### config.mk
export PLATFORM = ihp-sg13g2
export DESIGN_NAME = shift_add_multiplier
export DESIGN_NICKNAME = d
export VERILOG_FILES = /design/src/rtl/mult_pkg.sv /design/src/rtl/mult_ctrl_fsm.sv /design/src/rtl/mult_reg.sv /design/src/rtl/shift_add_multiplier.sv
export SDC_FILE = /design/constraint.sdc
export NUM_CORES = 1
export LEC_CHECK = 0
export BUFFER_PORTS_ARGS = -buffer_cell sg13g2_buf_2
export CORE_ASPECT_RATIO = 0.7
export CORE_UTILIZATION = 35
export DETAILED_ROUTE_END_ITERATION = 10
export PLACE_DENSITY = 0.62
export SYNTH_ARGS = -nofsm -noshare
export SYNTH_HDL_FRONTEND = slang
export SYNTH_SLANG_ARGS = --single-unit
### constraint.sdc
create_clock -name clk -period 6.28 [get_ports clk]
set_input_delay 0.314 -clock clk [delete_from_list [all_inputs] [get_ports clk]]
set_output_delay 0.314 -clock clk [all_outputs]
set_load 0.01 [all_outputs]
### src/rtl/mult_pkg.sv
// Shared types and width helpers for the shift-and-add multiplier.
// Register-control strobes are bundled so each datapath register takes one port.
package mult_pkg;

    typedef enum logic [1:0] {
        IDLE = 2'd0,
        RUN  = 2'd1,
        DONE = 2'd2
    } state_t;

    typedef struct packed {
        logic init0;
        logic init1;
        logic load;
    } reg_ctrl_t;

    localparam int DEF_BIT_WIDTH = 16;

    function automatic int prod_width(input int bw);
        return 2 * bw;
    endfunction

    function automatic int count_width(input int bw);
        return $clog2(bw + 1);
    endfunction

endpackage

### src/rtl/mult_ctrl_fsm.sv
// Controller for the multiplier: IDLE -> RUN (BIT_WIDTH cycles) -> DONE -> IDLE.
// Emits per-register strobes plus ready/done; start is ignored outside IDLE.
module mult_ctrl_fsm
    import mult_pkg::*;
(
    input  logic      clk,
    input  logic      rst_n,
    input  logic      i_start,
    input  logic      i_count_is_one,
    output reg_ctrl_t o_acc_ctrl,
    output reg_ctrl_t o_mcand_ctrl,
    output reg_ctrl_t o_mplier_ctrl,
    output reg_ctrl_t o_count_ctrl,
    output logic      o_ready,
    output logic      o_done
);

    state_t r_state;
    state_t w_next;

    always_ff @(posedge clk or negedge rst_n) begin
        if (!rst_n) begin
            r_state <= IDLE;
        end else begin
            r_state <= w_next;
        end
    end

    always_comb begin
        w_next        = r_state;
        o_acc_ctrl    = '0;
        o_mcand_ctrl  = '0;
        o_mplier_ctrl = '0;
        o_count_ctrl  = '0;
        o_ready       = 1'b0;
        o_done        = 1'b0;
        case (r_state)
            IDLE: begin
                o_ready = 1'b1;
                if (i_start) begin
                    w_next              = RUN;
                    o_acc_ctrl.init0    = 1'b1;
                    o_mcand_ctrl.init1  = 1'b1;
                    o_mplier_ctrl.init1 = 1'b1;
                    o_count_ctrl.init1  = 1'b1;
                end
            end
            RUN: begin
                // Fixed-length run: no early exit when mplier empties.
                o_acc_ctrl.load    = 1'b1;
                o_mcand_ctrl.load  = 1'b1;
                o_mplier_ctrl.load = 1'b1;
                o_count_ctrl.load  = 1'b1;
                if (i_count_is_one) begin
                    w_next = DONE;
                end
            end
            DONE: begin
                o_done = 1'b1;
                w_next = IDLE;
            end
            default: begin
                w_next = IDLE;
            end
        endcase
    end

endmodule

### src/rtl/mult_reg.sv
// Clear/preset/load register; priority init0 > init1 > load > hold.
// One-cycle update, no backpressure.
module mult_reg
    import mult_pkg::*;
#(
    parameter int W = 8
) (
    input  logic         clk,
    input  logic         rst_n,
    input  reg_ctrl_t    i_ctrl,
    input  logic [W-1:0] i_init_value,
    input  logic [W-1:0] i_d,
    output logic [W-1:0] o_q
);

    logic [W-1:0] r_q;

    always_ff @(posedge clk or negedge rst_n) begin
        if (!rst_n) begin
            r_q <= '0;
        end else if (i_ctrl.init0) begin
            r_q <= '0;
        end else if (i_ctrl.init1) begin
            r_q <= i_init_value;
        end else if (i_ctrl.load) begin
            r_q <= i_d;
        end
    end

    assign o_q = r_q;

endmodule

### src/rtl/shift_add_multiplier.sv
// Sequential unsigned shift-and-add multiplier; done pulses BIT_WIDTH+1 cycles after accept.
// product is the accumulator itself, so it reads 0 while a new operation runs.
module shift_add_multiplier
    import mult_pkg::*;
#(
    parameter int BIT_WIDTH = DEF_BIT_WIDTH
) (
    input  logic                   clk,
    input  logic                   rst_n,
    input  logic                   start,
    input  logic [BIT_WIDTH-1:0]   a,
    input  logic [BIT_WIDTH-1:0]   b,
    output logic                   ready,
    output logic                   done,
    output logic [2*BIT_WIDTH-1:0] product
);

    localparam int PW = prod_width(BIT_WIDTH);
    localparam int CW = count_width(BIT_WIDTH);

    reg_ctrl_t w_acc_ctrl, w_mcand_ctrl, w_mplier_ctrl, w_count_ctrl;

    logic [PW-1:0]        w_acc, w_acc_d;
    logic [PW-1:0]        w_mcand, w_mcand_d, w_mcand_init;
    logic [BIT_WIDTH-1:0] w_mplier, w_mplier_d;
    logic [CW-1:0]        w_count, w_count_d;
    logic                 w_count_is_one;

    // Accumulator loads every RUN cycle; the add term is gated by the multiplier LSB.
    assign w_acc_d        = w_acc + (w_mplier[0] ? w_mcand : '0);
    assign w_mcand_d      = w_mcand << 1;
    assign w_mcand_init   = {{BIT_WIDTH{1'b0}}, a};
    assign w_mplier_d     = w_mplier >> 1;
    assign w_count_d      = w_count - CW'(1);
    assign w_count_is_one = (w_count == CW'(1));

    mult_ctrl_fsm u_fsm (
        .clk            (clk),
        .rst_n          (rst_n),
        .i_start        (start),
        .i_count_is_one (w_count_is_one),
        .o_acc_ctrl     (w_acc_ctrl),
        .o_mcand_ctrl   (w_mcand_ctrl),
        .o_mplier_ctrl  (w_mplier_ctrl),
        .o_count_ctrl   (w_count_ctrl),
        .o_ready        (ready),
        .o_done         (done)
    );

    mult_reg #(.W(PW)) u_acc (
        .clk          (clk),
        .rst_n        (rst_n),
        .i_ctrl       (w_acc_ctrl),
        .i_init_value ('0),
        .i_d          (w_acc_d),
        .o_q          (w_acc)
    );

    mult_reg #(.W(PW)) u_mcand (
        .clk          (clk),
        .rst_n        (rst_n),
        .i_ctrl       (w_mcand_ctrl),
        .i_init_value (w_mcand_init),
        .i_d          (w_mcand_d),
        .o_q          (w_mcand)
    );

    mult_reg #(.W(BIT_WIDTH)) u_mplier (
        .clk          (clk),
        .rst_n        (rst_n),
        .i_ctrl       (w_mplier_ctrl),
        .i_init_value (b),
        .i_d          (w_mplier_d),
        .o_q          (w_mplier)
    );

    mult_reg #(.W(CW)) u_count (
        .clk          (clk),
        .rst_n        (rst_n),
        .i_ctrl       (w_count_ctrl),
        .i_init_value (CW'(BIT_WIDTH)),
        .i_d          (w_count_d),
        .o_q          (w_count)
    );

    assign product = w_acc;

endmodule

==> impl_metrics.prom <==
# TYPE chip_impl_metric gauge
chip_impl_metric{name="multiInputGateArea",unit="um2"} 6033
chip_impl_info{name="critical_path_endpoint_category",value="flop"} 1
chip_impl_metric{name="tapcell.inserted",unit=""} 0
chip_impl_metric{name="detailroute.via_count",unit=""} 5779
chip_impl_metric{name="timing.final.ws_setup",unit="ns"} 3.589
chip_impl_metric{name="yosys_warnings",unit=""} 1
chip_impl_metric{name="period_share",unit=""} 0.4285
chip_impl_metric{name="grt_pass1_vias",unit=""} 6084
chip_impl_info{name="netlist_top_cells_count",value="128 x sg13g2_nand2_1, 115 x sg13g2_o21ai_1, 87 x sg13g2_dfrbpq_1"} 1
chip_impl_metric{name="fin_util",unit=""} 0.3961
chip_impl_metric{name="floorplan.die.width",unit="um"} 250.0
chip_impl_metric{name="syn-mean-instance-area",unit="um2"} 13.56
chip_impl_info{name="worst-setup-path-type",value="flop to flop"} 1
chip_impl_metric{name="design.die.area",unit="um2"} 46380
chip_impl_info{name="hp-start",value="a[0]"} 1
chip_impl_metric{name="grt_antenna_before_repair",unit=""} 0
chip_impl_metric{name="setup_violations",unit=""} 0
chip_impl_metric{name="reg2regPathDepth",unit=""} 14
chip_impl_info{name="cts_tree",value="done"} 1
chip_impl_metric{name="worst_skew_pair_latency",unit="ns"} 0.30
chip_impl_metric{name="hpwlAfterDp",unit="um"} 18250
chip_impl_info{name="yosys.area.top_type",value="sg13g2_dfrbpq_1"} 1
chip_impl_metric{name="critical_path_required",unit="ns"} 6.45
chip_impl_info{name="violated_checks",value="max-fanout violations"} 1
chip_impl_metric{name="dr_wl_metal3",unit="um"} 11940
chip_impl_metric{name="die_height",unit="um"} 185.5
chip_impl_metric{name="synth.lib_cells_used.distinct",unit=""} 33
chip_impl_metric{name="layout.area.seq",unit="um2"} 4262
chip_impl_metric{name="fmax",unit="MHz"} 371.6
chip_impl_metric{name="clk_pin_slew",unit="ns"} 0.03
chip_impl_metric{name="detail_route.wirelength",unit="um"} 23780
chip_impl_metric{name="wire_per_inst",unit="um"} 25.54
chip_impl_metric{name="power.share.combinational",unit=""} 0.384
chip_impl_metric{name="cts.path.max_buffers",unit=""} 2
chip_impl_metric{name="finalPower",unit="mW"} 3.003
chip_impl_metric{name="cts_resized",unit=""} 0
chip_impl_info{name="ys_dominant_reg_cell",value="sg13g2_dfrbpq_1"} 1
chip_impl_metric{name="drt-vias-per-instance",unit=""} 6.207
chip_impl_metric{name="rows",unit=""} 39
chip_impl_info{name="most_frequent_cell_after_synthesis",value="sg13g2_nand2_1"} 1
chip_impl_metric{name="dp_cells",unit=""} 905
chip_impl_metric{name="design.portCount",unit=""} 69
chip_impl_metric{name="post_cts.repair.setup_buffers",unit=""} 0
chip_impl_metric{name="finalInstanceArea",unit="um2"} 12530
chip_impl_metric{name="final_max_tran_viols",unit=""} 0
chip_impl_metric{name="switchingPower",unit="mW"} 1.055
chip_impl_metric{name="cts-buffers-inserted",unit=""} 17
chip_impl_metric{name="cap_violations",unit=""} 0
chip_impl_metric{name="cts_sinks",unit=""} 87
chip_impl_metric{name="setup.reg_to_reg.worst_slack",unit="ns"} 3.59
chip_impl_info{name="hold-path-endpoint",value="u_mcand.o_q[0]"} 1
chip_impl_metric{name="initial_utilization",unit=""} 0.3581
chip_impl_metric{name="place_congestion",unit=""} 0.4662
chip_impl_metric{name="cts.htree.levels",unit=""} 4
chip_impl_metric{name="route.detailed.drc",unit=""} 0
chip_impl_info{name="crit_path_start",value="u_acc.o_q[10]"} 1
chip_impl_metric{name="routedLengthmetal2",unit="um"} 11540
chip_impl_metric{name="cellPowerDensity",unit="nW/um2"} 239.7
chip_impl_metric{name="postRouteAntennaNets",unit=""} 0
chip_impl_metric{name="drv_fanout",unit=""} 1
chip_impl_metric{name="core-area",unit="um2"} 31630
chip_impl_metric{name="timing.max_slew.rel_slack",unit=""} 0.8275
chip_impl_metric{name="gr-usage-all-layers",unit=""} 0.06983
chip_impl_metric{name="final.setup.tns",unit="ns"} 0
chip_impl_metric{name="area_of_placed_instances",unit="um2"} 11730
chip_impl_metric{name="static-leakage-power",unit="nW"} 1241
chip_impl_metric{name="cts_hold_buf",unit=""} 0
chip_impl_metric{name="timing.hold.ws",unit="ns"} 0.1918
chip_impl_info{name="hold_path_class",value="input pin to flop"} 1
chip_impl_metric{name="total_of_buffers_placed_on_input_and_output_ports",unit=""} 68
chip_impl_metric{name="period_minus_slack",unit="ns"} 2.691
chip_impl_metric{name="critical_path_arrival",unit="ns"} 2.86
chip_impl_metric{name="ir_worst_vdd",unit="mV"} 5.260
chip_impl_metric{name="synth_top_area_share",unit=""} 0.3764
chip_impl_metric{name="syn_nets",unit=""} 870
chip_impl_metric{name="postSynthRegisterBits",unit=""} 87
chip_impl_metric{name="syn_inst",unit=""} 835
chip_impl_info{name="start_kind",value="flop"} 1
chip_impl_metric{name="share_clk_of_total_power",unit=""} 0.193
chip_impl_metric{name="metal4RoutedLength",unit="um"} 291
chip_impl_metric{name="firstDrtPassIters",unit=""} 4
chip_impl_metric{name="area.growth.synth_to_final",unit="%"} 10.62
chip_impl_metric{name="design.final.nets",unit=""} 959
chip_impl_metric{name="global_route.overflow_total",unit=""} 0
chip_impl_info{name="status",value="finished, violations left"} 1
chip_impl_metric{name="first_iter_violations",unit=""} 274
chip_impl_metric{name="holdPathStages",unit=""} 3
chip_impl_metric{name="intPower",unit="mW"} 1.947
chip_impl_metric{name="syn-cell-area",unit="um2"} 11330
chip_impl_metric{name="post_layout_nonfiller_instances",unit=""} 931
chip_impl_info{name="cts_root_buffer",value="sg13g2_buf_8"} 1
chip_impl_metric{name="worstPathMaxFanout",unit=""} 8
chip_impl_metric{name="first_pass_grt_wire_length",unit="um"} 38220
chip_impl_metric{name="grt_start_max_net_pins",unit=""} 17
chip_impl_metric{name="pre_cts_slack",unit="ns"} 3.640
chip_impl_metric{name="final_layout_size_suffix_gt1_frac",unit=""} 0.09882
chip_impl_metric{name="fin_worst_skew",unit="ns"} 0.005030
chip_impl_info{name="synth.area.top_cells",value="sg13g2_dfrbpq_1 38%, sg13g2_o21ai_1 9.2%, sg13g2_nand2_1 8.2%"} 1
chip_impl_metric{name="final.fill_count",unit=""} 2073
chip_impl_metric{name="sequential_fraction_of_design_power",unit=""} 0.423
chip_impl_metric{name="final-hold-violation-count",unit=""} 0
chip_impl_info{name="crit-reg2reg-capture",value="u_acc.o_q[30]"} 1
chip_impl_info{name="grt_setup_unrepaired",value="false"} 1
chip_impl_metric{name="swShare",unit=""} 0.3514
chip_impl_metric{name="synth_seq_area_share",unit=""} 0.3764
chip_impl_metric{name="n_antenna_cell",unit=""} 0
chip_impl_info{name="critical_path.reg2reg.startpoint",value="u_acc.o_q[10]"} 1
chip_impl_metric{name="tightest_slew",unit="ns"} 0.4326
## registers in the layout, indices dropped and copies added, names as in the netlist
register / flops
u_mplier.o_q: 16
u_count.o_q: 5
u_fsm.r_state: 2
u_mcand.o_q: 32
u_acc.o_q: 32
## cell type report
type                    count  area share
multi-input cells         630      0.4815
flip-flops and latches     87      0.3402
repair buffers            157      0.1008
clock buffers              17     0.05981
inverters                  31     0.01376
clock inverters             9    0.003910
## layer usage
metal,part of all wire,up-vias,track usage
Metal3,0.50,69,0.1273
Metal4,0.012,0,0
Metal1,-,3088,-
Metal5,0,-,0
Metal2,0.49,2622,0.1541
## power by group through the flow
stage / logic (mW) / clock network (mW) / registers (mW)
after floorplan: 0.955 / 0 / 1.20
after global placement: 1.14 / 0 / 1.28
after detailed placement: 1.15 / 0 / 1.28
after CTS: 1.15 / 0.587 / 1.27
after global routing: 1.30 / 0.611 / 1.30
final: 1.15 / 0.578 / 1.27
## worst max path at each step
| stage | end | cells past startpoint |
|---|---|---|
| after floorplan | u_acc.o_q[30] | 16 |
| after global placement | u_acc.o_q[30] | 14 |
| after detailed placement | u_acc.o_q[30] | 14 |
| after CTS | u_acc.o_q[30] | 14 |
| after global routing | u_acc.o_q[30] | 15 |
| final | u_acc.o_q[30] | 14 |
## placed cells by master, fill, tap and decap left out, types with 4 or more instances in the layout
cell / n
sg13g2_nand2_1: 128
sg13g2_o21ai_1: 115
sg13g2_buf_1: 89
sg13g2_dfrbpq_1: 87
sg13g2_buf_2: 68
sg13g2_nand3_1: 63
sg13g2_a22oi_1: 52
sg13g2_nor2_1: 46
sg13g2_xnor2_1: 41
sg13g2_inv_1: 38
sg13g2_a21oi_1: 35
sg13g2_and2_1: 22
sg13g2_a21o_1: 19
sg13g2_nor2b_1: 16
sg13g2_buf_16: 16
sg13g2_nand2b_1: 15
sg13g2_xor2_1: 15
sg13g2_or2_1: 14
sg13g2_nor4_1: 8
sg13g2_nand4_1: 6
sg13g2_nor3_1: 6
sg13g2_and3_1: 5
sg13g2_a221oi_1: 5
sg13g2_or3_1: 5
sg13g2_nand3b_1: 4
## critical path, stage by stage (launching register included)
cell             delay (ns)
sg13g2_dfrbpq_1        0.22
sg13g2_buf_1           0.18
sg13g2_a21oi_1         0.12
sg13g2_nor4_1          0.27
sg13g2_nand4_1         0.20
sg13g2_nor3_2          0.18
sg13g2_nor4_1          0.11
sg13g2_nor3_2          0.22
sg13g2_o21ai_1         0.13
sg13g2_o21ai_1         0.19
sg13g2_a21oi_1         0.11
sg13g2_o21ai_1         0.27
sg13g2_o21ai_1         0.14
sg13g2_o21ai_1         0.11
sg13g2_nand4_1         0.11
## cell families (layout without fill, tap and decap cells)
family	count (synthesis)	after routing	synth area share
AND/OR/NAND/NOR	348	348	0.2631
AO/OA/AOI/OAI	226	226	0.1977
buffers and inverters	118	214	0.09101
flip-flops	87	87	0.3764
XOR/XNOR	56	56	0.07178
Power figures use the tool's default switching activity.
